[config.mk]
export PLATFORM = ihp-sg13g2
export DESIGN_NAME = usb_tx_arbiter
export DESIGN_NICKNAME = d
export VERILOG_FILES = /design/src/rtl/usb_tx_arbiter_pkg.sv /design/src/rtl/usb_tx_arb_timer.sv /design/src/rtl/usb_tx_arbiter.sv
export SDC_FILE = /design/constraint.sdc
export NUM_CORES = 1
export LEC_CHECK = 0
export BUFFER_PORTS_ARGS = -buffer_cell sg13g2_buf_2
export CORE_ASPECT_RATIO = 0.9
export CORE_UTILIZATION = 35
export CTS_CLUSTER_DIAMETER = 50
export DETAILED_ROUTE_END_ITERATION = 6
export PLACE_DENSITY = 0.63
export REMOVE_ABC_BUFFERS = 1
export SYNTH_ARGS = -nofsm -noshare
export SYNTH_HDL_FRONTEND = slang
export SYNTH_SLANG_ARGS = --single-unit
[constraint.sdc]
create_clock -name clk -period 1.3 [get_ports clk]
set_input_delay 0.065 -clock clk [delete_from_list [all_inputs] [get_ports clk]]
set_output_delay 0.065 -clock clk [all_outputs]
set_load 0.02 [all_outputs]
[src/rtl/usb_tx_arbiter_pkg.sv]
// Shared encodings for the USB transmit path: transmitter command codes,
// handshake PID selects and the arbiter FSM states.
package usb_tx_pkg;

   typedef enum logic [2:0] {
      TXP_IDLE  = 3'd0,
      TXP_DATA0 = 3'd1,
      TXP_DATA1 = 3'd2,
      TXP_ACK   = 3'd3,
      TXP_NAK   = 3'd4,
      TXP_STALL = 3'd5
   } tx_packet_t;

   localparam logic [1:0] HS_PID_ACK   = 2'd0;
   localparam logic [1:0] HS_PID_NAK   = 2'd1;
   localparam logic [1:0] HS_PID_STALL = 2'd2;
   localparam logic [1:0] HS_PID_RSVD  = 2'd3;

   typedef enum logic [1:0] {
      ARB_IDLE       = 2'd0,
      ARB_WAIT_START = 2'd1,
      ARB_ACTIVE     = 2'd2,
      ARB_GAP        = 2'd3
   } arb_state_t;

   localparam logic OWN_HS   = 1'b0;
   localparam logic OWN_DATA = 1'b1;

   // Reserved handshake select falls back to NAK.
   function automatic tx_packet_t pkt_code(input logic is_data, input logic [1:0] pid,
                                           input logic toggle);
      tx_packet_t c;
      if (is_data) begin
         c = toggle ? TXP_DATA1 : TXP_DATA0;
      end else begin
         case (pid)
            HS_PID_ACK:   c = TXP_ACK;
            HS_PID_STALL: c = TXP_STALL;
            default:      c = TXP_NAK;
         endcase
      end
      return c;
   endfunction

endpackage

[src/rtl/usb_tx_arb_timer.sv]
// Saturating up-counter with clear, load and enable; term_o flags a match
// against the caller-selected terminal value.
module usb_tx_arb_timer #(
   parameter int W = 6
) (
   input  logic         clk,
   input  logic         rst,
   input  logic         clr_i,
   input  logic         load_i,
   input  logic [W-1:0] load_val_i,
   input  logic         en_i,
   input  logic [W-1:0] term_val_i,
   output logic         term_o
);

   logic [W-1:0] cnt_q, cnt_d;

   always_comb begin
      cnt_d = cnt_q;
      if (clr_i)
         cnt_d = '0;
      else if (load_i)
         cnt_d = load_val_i;
      else if (en_i && (cnt_q != {W{1'b1}}))
         cnt_d = cnt_q + 1'b1;
   end

   always_ff @(posedge clk) begin
      if (rst) cnt_q <= '0;
      else     cnt_q <= cnt_d;
   end

   assign term_o = (cnt_q == term_val_i);

endmodule

[src/rtl/usb_tx_arbiter.sv]
// Arbitrates the USB TX datapath between handshake and data-packet sources,
// supervises transmitter start/finish and enforces the inter-packet gap.
module usb_tx_arbiter
   import usb_tx_pkg::*;
#(
   parameter int IPG_CYCLES    = 16,
   parameter int START_TIMEOUT = 32
) (
   input  logic       clk,
   input  logic       rst,
   input  logic       hs_req,
   input  logic [1:0] hs_pid,
   output logic       hs_grant,
   output logic       hs_done,
   input  logic       data_req,
   input  logic       data_toggle,
   input  logic [6:0] data_len,
   input  logic [6:0] buffer_occupancy,
   output logic       data_grant,
   output logic       data_done,
   output logic       tx_err,
   output logic [2:0] tx_packet,
   input  logic       tx_transfer_active,
   input  logic       tx_error,
   output logic       busy
);

   localparam int CNT_MAX = (IPG_CYCLES > START_TIMEOUT) ? IPG_CYCLES : START_TIMEOUT;
   localparam int CW      = $clog2(CNT_MAX + 1);
   localparam logic [CW-1:0] START_TERM = CW'(START_TIMEOUT - 1);
   localparam logic [CW-1:0] IPG_TERM   = CW'(IPG_CYCLES - 1);

   arb_state_t state_q, state_d;
   tx_packet_t tx_packet_q, tx_packet_d;
   logic       owner_q, owner_d;
   logic [1:0] pid_q, pid_d;
   logic       toggle_q, toggle_d;
   logic       sticky_q, sticky_d;
   logic       hs_grant_q, hs_grant_d;
   logic       data_grant_q, data_grant_d;
   logic       hs_done_q, hs_done_d;
   logic       data_done_q, data_done_d;
   logic       tx_err_q, tx_err_d;

   logic          data_elig;
   logic          tmr_clr, tmr_en, tmr_hit;
   logic [CW-1:0] tmr_term;

   // Terminal value depends only on the current phase, keeping the
   // counter match free of any path through the next-state logic.
   assign tmr_term = (state_q == ARB_GAP) ? IPG_TERM : START_TERM;

   usb_tx_arb_timer #(.W(CW)) u_timer (
      .clk        (clk),
      .rst        (rst),
      .clr_i      (tmr_clr),
      .load_i     (1'b0),
      .load_val_i ({CW{1'b0}}),
      .en_i       (tmr_en),
      .term_val_i (tmr_term),
      .term_o     (tmr_hit)
   );

   assign data_elig = data_req && ((data_len == 7'd0) || (buffer_occupancy >= data_len));

   always_comb begin
      state_d      = state_q;
      owner_d      = owner_q;
      pid_d        = pid_q;
      toggle_d     = toggle_q;
      sticky_d     = sticky_q;
      tx_packet_d  = TXP_IDLE;
      hs_grant_d   = 1'b0;
      data_grant_d = 1'b0;
      hs_done_d    = 1'b0;
      data_done_d  = 1'b0;
      tx_err_d     = 1'b0;
      tmr_clr      = 1'b0;
      tmr_en       = 1'b0;

      case (state_q)
         ARB_IDLE: begin
            tmr_clr = 1'b1;
            if (hs_req) begin
               owner_d     = OWN_HS;
               pid_d       = hs_pid;
               toggle_d    = 1'b0;
               sticky_d    = 1'b0;
               hs_grant_d  = 1'b1;
               tx_packet_d = pkt_code(OWN_HS, hs_pid, 1'b0);
               state_d     = ARB_WAIT_START;
            end else if (data_elig) begin
               owner_d      = OWN_DATA;
               pid_d        = 2'd0;
               toggle_d     = data_toggle;
               sticky_d     = 1'b0;
               data_grant_d = 1'b1;
               tx_packet_d  = pkt_code(OWN_DATA, 2'd0, data_toggle);
               state_d      = ARB_WAIT_START;
            end
         end

         ARB_WAIT_START: begin
            tx_packet_d = pkt_code(owner_q, pid_q, toggle_q);
            if (tx_transfer_active) begin
               tx_packet_d = TXP_IDLE;
               sticky_d    = 1'b0;
               tmr_clr     = 1'b1;
               state_d     = ARB_ACTIVE;
            end else if (tmr_hit) begin
               tx_packet_d = TXP_IDLE;
               hs_done_d   = (owner_q == OWN_HS);
               data_done_d = (owner_q == OWN_DATA);
               tx_err_d    = 1'b1;
               tmr_clr     = 1'b1;
               state_d     = ARB_GAP;
            end else begin
               tmr_en = 1'b1;
            end
         end

         ARB_ACTIVE: begin
            sticky_d = sticky_q | tx_error;
            // An error on the final sampled cycle still counts.
            if (!tx_transfer_active) begin
               hs_done_d   = (owner_q == OWN_HS);
               data_done_d = (owner_q == OWN_DATA);
               tx_err_d    = sticky_q | tx_error;
               tmr_clr     = 1'b1;
               state_d     = ARB_GAP;
            end
         end

         ARB_GAP: begin
            if (tmr_hit) state_d = ARB_IDLE;
            else         tmr_en  = 1'b1;
         end

         default: state_d = ARB_IDLE;
      endcase
   end

   always_ff @(posedge clk) begin
      if (rst) begin
         state_q      <= ARB_IDLE;
         tx_packet_q  <= TXP_IDLE;
         owner_q      <= OWN_HS;
         pid_q        <= 2'd0;
         toggle_q     <= 1'b0;
         sticky_q     <= 1'b0;
         hs_grant_q   <= 1'b0;
         data_grant_q <= 1'b0;
         hs_done_q    <= 1'b0;
         data_done_q  <= 1'b0;
         tx_err_q     <= 1'b0;
      end else begin
         state_q      <= state_d;
         tx_packet_q  <= tx_packet_d;
         owner_q      <= owner_d;
         pid_q        <= pid_d;
         toggle_q     <= toggle_d;
         sticky_q     <= sticky_d;
         hs_grant_q   <= hs_grant_d;
         data_grant_q <= data_grant_d;
         hs_done_q    <= hs_done_d;
         data_done_q  <= data_done_d;
         tx_err_q     <= tx_err_d;
      end
   end

   assign hs_grant   = hs_grant_q;
   assign data_grant = data_grant_q;
   assign hs_done    = hs_done_q;
   assign data_done  = data_done_q;
   assign tx_err     = tx_err_q;
   assign tx_packet  = tx_packet_q;
   assign busy       = (state_q != ARB_IDLE);

endmodule

==> results.md, run 1 <==
- Status: completed
- Crit path largest cell delay: 0.23 ns
- Via count of the routed design: 1120
- Slew at the pin with the worst max-slew slack: 0.293 ns
- Core Area: 5960 sq um
- Area of all placed cells without fillers: 2750 sq um
- Die width: 119 um
- Largest net degree at the start of global routing: 9
- Proportion of layout cells with a drive suffix above 1: 19.4%
- Max capacitance violation total: 0
- Die H: 110 um
- RSZ-0062 raised after global routing: false
- Per-cell routed wire length: 19.6 um
- Vias/cell: 5.31
- Detailed Routing Iterations Pass 1: 4
- Initial antenna violation count: 0
- Path category of the worst min-delay check: in -> reg
- Final Setup Violations: 0
- Later-pin clock latency in the skew report: 0.19 ns
- Initial core utilization: 36.9%
- Synthesized area: 2200 sq um
- Static power due to leakage: 210 nW
- Signed area change from the synthesized netlist to the final layout: 25.1%
- Largest cells by area after synthesis: sg13g2_dfrbpq_1 (47%), sg13g2_o21ai_1 (5.4%), sg13g2_nor2_1 (5.0%)
- Power density over the cells: 505 nW/um^2
- Final critical path time including I/O delays and setup: 1.20 ns
- Worst setup EP type: flip-flop
- Pins over their fanout limit: 0
- Start-to-end type of the worst setup path: reg -> reg
- Flip-flop cell with the highest count after synthesis: sg13g2_dfrbpq_1
- Kind of start point of the critical path: flip-flop
- Number of pins exceeding their max-slew limit in the final report: 0
- Largest clock skew in the final design: 0.00426 ns
- Cell at the slowest stage of the critical path: sg13g2_dfrbpq_1
- Commonest cells in the netlist: sg13g2_dfrbpq_1 (21), sg13g2_nor2_1 (15), sg13g2_o21ai_1 (13), sg13g2_a21oi_1 (10), sg13g2_inv_1 (10)
- Max Fclk: 836 MHz
- Tap Count: 0
- Die area: 13100 sq um
- Count of input and output buffers: 31
- Final-layout setup total negative slack: 0 ns
- Final Non-Filler Cells: 211
- Diode insertion count for antenna repair: 0
- Unique masters post-synth: 29
- Total of warnings raised by yosys: 1
- DR DRC count: 0
- Relative max-transition margin: 88.3%
- Number of placed I/O pins: 32
- Level count of the clock H-tree: 2
- Estimated wirelength of the detail-placed design: 3340 um
- Total Routing Usage GR: 4.51%
- Proportion of netlist area held by the largest area contributor: 46.8%
- CTS tree: done
- Number of endpoints with negative hold slack in the final report: 0
- Number of hold-repair buffers added at the cts stage: 0
- Post-synthesis instance total: 145
- Required time of the critical path: 1.36 ns
- Data arrival time at the worst-slack endpoint: 1.26 ns
- Dpl cell area: 2630 sq um
- Placement row count: 19
- Via count of the first global-routing pass: 1137
- Final clock period utilization by the worst path: 92.0%
- Total gr overflow: 0
- Cells along the critical path: nand4_1, nor3_1, buf_1, nand3_1, a21oi_1, nor2b_1
- Cell total after placement: 199
- Sum of buffers and inverters on the critical path: 1
- Yosys reg bits: 21
- Cell family with the largest share of critical-path delay: simple AND/OR/NAND/NOR gates
- Clock-pin slew on the worst setup and hold paths: 0.04 ns
- Final nets: 233
- Peak supply drop: 3.14 mV
- Routed wire length: 4130 um
- Total CTS buffers: 5
- Global-route wire length before repair: 6620 um
- Most frequently used cell type in the post-synthesis netlist: sg13g2_dfrbpq_1
- Final weighted congestion in routability-driven placement: 0.438
- Number of design-rule violations left by the first detailed-router iteration: 112
- Largest fanout on the critical path: 5
- FILL cells: 382
- Sequential share of the synthesized area: 46.8%
- CTS sink count: 21
- Mean instance size in the synthesized netlist: 15.2 sq um
- Maximum count of clock buffers along a single path: 2
- Most area-hungry cell type in the Yosys netlist: sg13g2_dfrbpq_1
- Root buffer cell: sg13g2_buf_4
- Remaining antenna violation count after routing: 0
-- layer usage --
metal / vias up / routed length [um] / GRT usage (%)
Metal5: - / 0 / 0
Metal4: 0 / 130 / 0.145
Metal3: 24 / 1510 / 6.35
Metal2: 472 / 2490 / 12.3
Metal1: 624 / - / -
-- flip-flops by register name, summed over array words and instances (netlist names) --
register	count
data_done	1
data_grant	1
hs_done	1
hs_grant	1
owner_q	1
pid_q	2
state_q	2
sticky_q	1
toggle_q	1
tx_err	1
tx_packet	3
u_timer.cnt_q	6
-- worst register-to-register path, stage delays in order (launching register included) --
cell and delay [ns]:
sg13g2_dfrbpq_1 0.23, sg13g2_nand4_1 0.22, sg13g2_nor3_1 0.12, sg13g2_buf_1 0.15, sg13g2_nand3_1 0.12, sg13g2_a21oi_1 0.12
sg13g2_nor2b_1 0.11
-- where the power goes --
group          switching, W  total, W  internal [W]
Sequential        0.0000141  0.000921      0.000907
Combinational      0.000101  0.000176     0.0000755
Clock              0.000144  0.000293      0.000149
Total              0.000258   0.00139       0.00113
-- metrics by stage --
step                      hold slack (ns)  util [%]  setup WS, ns  power (W)
after floorplan                     0.124         -         0.179    0.00103
after global placement              0.257      44.1         0.140    0.00110
after detailed placement            0.253      44.1        0.0787    0.00110
after CTS                          0.0502      45.6        0.0596    0.00140
after global routing               0.0602      46.1       0.00128    0.00146
final                              0.0639      46.1         0.104    0.00139
-- cell type report --
| type | count | area, sq um | area share, % |
|---|---|---|---|
| multi-input cells | 109 | 1060 | 38.7 |
| flip-flops and latches | 21 | 1030 | 37.4 |
| repair buffers | 40 | 348 | 12.7 |
| tie cells | 21 | 152 | 5.54 |
| clock buffers | 5 | 72.6 | 2.64 |
| inverters | 12 | 68.9 | 2.51 |
| clock inverters | 3 | 16.3 | 0.594 |
-- kinds of logic (layout without fill, tap and decap cells) --
group,after synthesis,count (layout),share of synthesized area [%]
other cells,1,21,0.330
buf+inv,14,60,4.54
mux,1,1,0.825
xor+xnor,6,6,3.96
compound gates,34,34,15.8
simple gates,68,68,27.8
flops,21,21,46.8
-- cells in the final DEF (no fill, tap or decap) --
| cell | netlist | final |
|---|---|---|
| sg13g2_buf_2 | 0 | 32 |
| sg13g2_dfrbpq_1 | 21 | 21 |
| sg13g2_tiehi | 1 | 21 |
| sg13g2_nor2_1 | 15 | 15 |
| sg13g2_inv_1 | 10 | 13 |
| sg13g2_o21ai_1 | 13 | 13 |
| sg13g2_a21oi_1 | 10 | 10 |
| sg13g2_nand2_1 | 9 | 9 |
| sg13g2_nor2b_1 | 8 | 8 |
| sg13g2_buf_1 | 1 | 8 |
| sg13g2_nand2b_1 | 7 | 7 |
| sg13g2_and2_1 | 6 | 6 |
| sg13g2_buf_4 | 0 | 5 |
| sg13g2_nand4_1 | 4 | 4 |
| sg13g2_nor3_1 | 4 | 4 |
| sg13g2_xor2_1 | 4 | 4 |
| sg13g2_a22oi_1 | 4 | 4 |
| sg13g2_a21o_1 | 4 | 4 |
| sg13g2_nand3_1 | 4 | 4 |
| sg13g2_a221oi_1 | 3 | 3 |
| sg13g2_or2_1 | 3 | 3 |
| sg13g2_and4_1 | 2 | 2 |
| sg13g2_xnor2_1 | 2 | 2 |
| sg13g2_inv_2 | 2 | 2 |
| sg13g2_nand3b_1 | 2 | 2 |
| sg13g2_nand2b_2 | 1 | 1 |
| sg13g2_nor4_1 | 1 | 1 |
| sg13g2_and3_1 | 1 | 1 |
| sg13g2_mux2_1 | 1 | 1 |
| sg13g2_nor2_2 | 1 | 1 |
-- repair_timing --
action                     CTS  global route
setup endpoints to repair    0             4
gates resized for setup      0             0
setup buffers                0             4
-- worst paths after layout --
check,from,end,slack (ns),cells after the start
setup / recovery,u_timer.cnt_q[1],hs_done,0.10,6
hold reg to reg,owner_q,hs_done,0.34,1
setup reg to reg,u_timer.cnt_q[1],hs_done,0.10,6
hold / removal,rst,owner_q,0.06,2
(Power assumes the default switching activity.)
==> inputs of run 2 (changes only) <==
--- a/config.mk
+++ b/config.mk
@@ -12,6 +12,7 @@
 export DETAILED_ROUTE_END_ITERATION = 6
 export PLACE_DENSITY = 0.63
 export REMOVE_ABC_BUFFERS = 1
+export SETUP_SLACK_MARGIN = 0.2
 export SYNTH_ARGS = -nofsm -noshare
 export SYNTH_HDL_FRONTEND = slang
 export SYNTH_SLANG_ARGS = --single-unit
==> results.md, run 2 (synthesis gave the netlist of run 1 again) <==
- Proportion of layout cells with a drive suffix above 1: 26.5%
- Path category of the worst min-delay check: in -> reg
- FILL cells: 370
- Relative max-transition margin: 90.7%
- Per-cell routed wire length: 20.0 um
- Required time of the critical path: 1.37 ns
- Level count of the clock H-tree: 2
- Commonest non-fill, non-tap cells in the layout: sg13g2_buf_2 (34), sg13g2_tiehi (21), sg13g2_dfrbpq_1 (14), sg13g2_buf_1 (14), sg13g2_o21ai_1 (13)
- Metal4 routed WL: 194 um
- Initial antenna violation count: 0
- Metal3 Track Usage GR: 6.40%
- Largest net degree at the start of global routing: 9
- RSZ-0062 raised after global routing: true
- Reg-to-reg endpoint: u_timer.cnt_q[1]
- Cells on Worst Hold Path: 2
- Final weighted congestion in routability-driven placement: 0.438
- Crit path largest cell delay: 0.19 ns
- Global-route wire length before repair: 6770 um
- Static power due to leakage: 205 nW
- Most frequent standard cell in the layout excluding fill and tap cells: sg13g2_buf_2
- CTS sink count: 21
- Signed area change from the synthesized netlist to the final layout: 30.2%
- Kind of start point of the critical path: flip-flop
- Number of flip-flops in the largest register: 6
- Final-layout setup total negative slack: 0 ns
- Data arrival time at the worst-slack endpoint: 1.17 ns
- Metal2 routed wirelength after detailed routing: 2650 um
- Register ranked first by flip-flop count: u_timer.cnt_q
- Die width: 119 um
- Global routing usage on Metal4: 0.145%
- Number of design-rule violations left by the first detailed-router iteration: 157
- Sum of buffers and inverters on the critical path: 2
- Cell at the slowest stage of the critical path: sg13g2_dfrbpq_2
- Total CTS buffers: 5
- Remaining antenna violation count after routing: 0
- Tap Count: 0
- Peak supply drop: 3.53 mV
- Die area: 13100 sq um
- Largest fanout on the critical path: 4
- Count of input and output buffers: 31
- Number of endpoints with negative hold slack in the final report: 0
- Maximum count of clock buffers along a single path: 2
- Max Fclk: 908 MHz
- Detailed Routing Iterations Pass 1: 4
- Via count of the first global-routing pass: 1157
- Total power draw: 0.00141 W
- Final critical path time including I/O delays and setup: 1.10 ns
- Cell family with the largest share of critical-path delay: simple AND/OR/NAND/NOR gates
- Final clock period utilization by the worst path: 84.7%
- Later-pin clock latency in the skew report: 0.19 ns
- Final Setup Violations: 0
- Pins over their fanout limit: 0
- DR DRC count: 0
- Setup slack of the most critical reg-to-reg path: 0.20 ns
- Vias/cell: 5.24
- Placement row count: 19
- Endpoint of the worst hold path: owner_q
- CTS tree: done
- Number of placed I/O pins: 32
- Register-to-Register Path Depth: 8
- Max capacitance violation total: 0
- Root buffer cell: sg13g2_buf_4
- Routed wire length: 4380 um
- Estimated wirelength of the detail-placed design: 3340 um
- Number of hold-repair buffers added at the cts stage: 0
- Clock-pin slew on the worst setup and hold paths: 0.04 ns
- Worst setup EP type: flip-flop
- Grt Metal2 use: 12.7%
- Via count of the routed design: 1148
- Critical hold path startpoint: rst
- Largest clock skew in the final design: 0.00467 ns
- Die H: 110 um
- FF-to-FF Start: u_timer.cnt_q[5]
- Total Routing Usage GR: 4.61%
- Status: completed
- Most crowded layer after global routing: Metal2
- Core Area: 5960 sq um
- Routed length on Metal3: 1530 um
- Power density over the cells: 491 nW/um^2
- Diode insertion count for antenna repair: 0
- Slew at the pin with the worst max-slew slack: 0.232 ns
- Start-to-end type of the worst setup path: reg -> reg
- Final nets: 241
- Number of pins exceeding their max-slew limit in the final report: 0
- Initial core utilization: 36.9%
- Total gr overflow: 0
- Cells along the critical path: nand2b_2, xnor2_1, a221oi_1, buf_2, buf_1, nand2_1, xor2_1, nor2_1
run 2: cell types whose count changed in the layout (fill, tap and decap cells not counted), sizes merged:
| cell | before | now |
|---|---|---|
| buf | 45 | 53 |
run 2: per-stage QoR:
stage | std cells | setup slack, ns | hold slack, ns | util (%) | area, sq um
6_report | 219 | 0.199 | 0.0602 | 48.0 | 2860
5_1_grt | 219 | 0.0978 | 0.0600 | 48.0 | 2860
4_1_cts | 211 | 0.195 | 0.0501 | 46.5 | 2770
3_5_place_dp | 199 | 0.0787 | 0.253 | 44.1 | 2630
3_3_place_gp | 199 | 0.140 | 0.257 | 44.1 | 2630
2_1_floorplan | 163 | 0.179 | 0.124 | - | 2310
run 2: how the worst max path moves through the flow:
stage / from / endpoint / cells past startpoint
global route: u_timer.cnt_q[1] / hs_done / 6
detailed placement: u_timer.cnt_q[5] / u_timer.cnt_q[3] / 6
finish: u_timer.cnt_q[5] / u_timer.cnt_q[1] / 8
global placement: u_timer.cnt_q[0] / hs_done / 6
CTS: state_q[0] / u_timer.cnt_q[3] / 6
floorplan: state_q[1] / u_timer.cnt_q[3] / 6
run 2: area by class of cell:
class	instances	area, sq um	share of cell area, %
multi-input cells	109	1100	38.4
flip-flops and latches	21	1040	36.4
repair buffers	48	410	14.3
tie cells	21	152	5.32
clock buffers	5	72.6	2.53
inverters	12	70.8	2.47
clock inverters	3	16.3	0.570
run 2: power by group:
| group | switching (W) | internal, W | total [W] |
|---|---|---|---|
| clock network | 0.000145 | 0.000149 | 0.000294 |
| logic | 0.000106 | 0.0000819 | 0.000187 |
| registers | 0.0000151 | 0.000910 | 0.000925 |
| total | 0.000266 | 0.00114 | 0.00141 |
run 2: metal layers:
| metal | share of wire (%) | vias to the layer above |
|---|---|---|
| Metal1 | - | 638 |
| Metal2 | 61 | 482 |
| Metal3 | 35 | 28 |
| Metal4 | 4.4 | 0 |
| Metal5 | 0 | - |
run 2: timing repair:
item | 4_1_cts | 5_1_grt
endpoints found under the setup margin | 12 | 16
setup buffers | 4 | 8
pin swaps | 2 | 7
gates resized for setup | 6 | 11
==> inputs of run 3 (changes only) <==
--- a/config.mk
+++ b/config.mk
@@ -10,7 +10,7 @@
 export CORE_UTILIZATION = 35
 export CTS_CLUSTER_DIAMETER = 50
 export DETAILED_ROUTE_END_ITERATION = 6
-export PLACE_DENSITY = 0.63
+export PLACE_DENSITY = 0.65
 export REMOVE_ABC_BUFFERS = 1
 export SETUP_SLACK_MARGIN = 0.2
 export SYNTH_ARGS = -nofsm -noshare
==> constraint.sdc (replaced) <==
create_clock -name clk -period 0.95 [get_ports clk]
set_input_delay 0.0475 -clock clk [delete_from_list [all_inputs] [get_ports clk]]
set_output_delay 0.0475 -clock clk [all_outputs]
set_load 0.02 [all_outputs]
==> results.md, run 3 (synthesis gave the netlist of run 1 again) <==
- Routed wire length: 4430 um
- Largest fanout on the critical path: 4
- Total Routing Usage GR: 5.04%
- Die area: 13100 sq um
- Per-cell routed wire length: 17.6 um
- Most frequent standard cell in the layout excluding fill and tap cells: sg13g2_buf_1
- Largest clock skew in the final design: 0.00538 ns
- Cell total after placement: 233
- Peak supply drop: 6.81 mV
- Power density over the cells: 616 nW/um^2
- Path category of the worst min-delay check: in -> reg
- Final core occ: 53.9%
- Final weighted congestion in routability-driven placement: 0.558
- Global-route wire length before repair: 7410 um
- RSZ-0062 raised after global routing: true
- Core Area: 5960 sq um
- Largest net degree at the start of global routing: 8
- Slew at the pin with the worst max-slew slack: 0.190 ns
- Start-to-end type of the worst setup path: reg -> reg
- Level count of the clock H-tree: 2
- Routed length on Metal3: 2110 um
- Number of pins exceeding their max-slew limit in the final report: 0
- Final nets: 274
- Kind of start point of the critical path: flip-flop
- Max capacitance violation total: 0
- Relative max-transition margin: 92.4%
- Metal4 routed WL: 131 um
- Worst setup EP type: flip-flop
- Final clock period utilization by the worst path: 117%
- Total gr overflow: 0
- Number of design-rule violations left by the first detailed-router iteration: 103
- Number of flip-flops in the largest register: 6
- Detailed Routing Iterations Pass 1: 4
- Die width: 119 um
- DR DRC count: 0
- Pins over their fanout limit: 0
- Vias/cell: 5.10
- Register ranked first by flip-flop count: u_timer.cnt_q
- Data arrival time at the worst-slack endpoint: 1.19 ns
- Tap Count: 0
- Count of input and output buffers: 31
- Estimated wirelength of the detail-placed design: 3390 um
- Maximum count of clock buffers along a single path: 2
- Smallest hold slack: 0.0450 ns
- Number of hold-repair buffers added at the cts stage: 0
- Highest metal layer with signal wires: Metal4
- Placement row count: 19
- Later-pin clock latency in the skew report: 0.19 ns
- Clock-pin slew on the worst setup and hold paths: 0.04 ns
- Initial core utilization: 36.9%
- Total power draw: 0.00198 W
- CTS tree: done
- Total CTS buffers: 5
- Remaining antenna violation count after routing: 0
- Via count of the first global-routing pass: 1325
- Root buffer cell: sg13g2_buf_4
- Number of endpoints with negative hold slack in the final report: 0
- CTS sink count: 21
- Failing checks: setup timing
- Final critical path time including I/O delays and setup: 1.11 ns
- Worst Setup Slack, final: -0.163 ns
- Via count of the routed design: 1284
- Proportion of layout cells with a drive suffix above 1: 25.0%
- Diode insertion count for antenna repair: 0
- Commonest non-fill, non-tap cells in the layout: sg13g2_buf_1 (41), sg13g2_buf_2 (37), sg13g2_tiehi (21)
- Max Fclk: 898 MHz
- Final Non-Filler Cells: 252
- Initial antenna violation count: 0
- Static power due to leakage: 185 nW
- Die H: 110 um
- Status: complete, but fails checks
- Required time of the critical path: 1.02 ns
- Number of placed I/O pins: 32
- Metal2 routed wirelength after detailed routing: 2190 um
- Worst-case setup slack after placement: -0.132 ns
- Signed area change from the synthesized netlist to the final layout: 46.2%
- Final Setup Violations: 17
==> run 3: cell types whose count changed in the layout (fill, tap and decap cells not counted), sizes merged <==
| cell | previous run | this run |
|---|---|---|
| buf | 53 | 86 |
==> run 3: repair_timing <==
item | 4_1_cts | 5_1_grt
setup endpoints to repair | 22 | 22
gates cloned | 0 | 0
pin swaps | 17 | 9
hold endpoints to repair | 0 | 0
gates resized for setup | 18 | 6
setup buffers | 8 | 3
==> run 3: where the power goes <==
part / internal, W / switching [W]
clock network: 0.000203 / 0.000200
registers: 0.00124 / 0.0000142
logic: 0.000160 / 0.000162
==> run 3: worst max-delay path: stages (launching register included) <==
cell and delay, ns:
sg13g2_dfrbpq_2 0.19, sg13g2_nand4_1 0.17, sg13g2_buf_1 0.12, sg13g2_nor3_2 0.07
sg13g2_buf_2 0.10, sg13g2_buf_1 0.08, sg13g2_nor4_2 0.05, sg13g2_a22oi_1 0.09
sg13g2_nor2_1 0.04, sg13g2_or2_1 0.09
==> run 3: final cells by class <==
cell class / instances / area, sq um
timing repair buffer: 81 / 748
clock inverter: 3 / 16.3
inverter: 12 / 68.9
clock buffer: 5 / 72.6
fill: 364 / 2750
multi-input combinational: 109 / 1120
sequential: 21 / 1030
tie: 21 / 152
==> run 3: through the flow <==
step                cell area, sq um  setup TNS (ns)
floorplan                       2310           -1.05
global placement                2880           -1.79
detailed placement              2880           -2.02
CTS                             3140           -1.13
global route                    3220           -3.57
finish                          3220           -1.76
==> run 3: final timing paths <==
kind / startpoint / to / slack, ns / depth (start not counted)
worst max-delay path: u_timer.cnt_q[1] / tx_packet[1] / -0.16 / 9
worst min-delay path: rst / owner_q / 0.05 / 2
worst min register to register: u_timer.cnt_q[3] / u_timer.cnt_q[3] / 0.35 / 2
worst max register to register: u_timer.cnt_q[1] / tx_packet[1] / -0.16 / 9
==> run 3: metal layers <==
metal / GRT usage (%) / vias to the layer above
Metal1: - / 704
Metal2: 12.2 / 555
Metal3: 8.38 / 25
Metal4: 0 / 0
Metal5: 0 / -
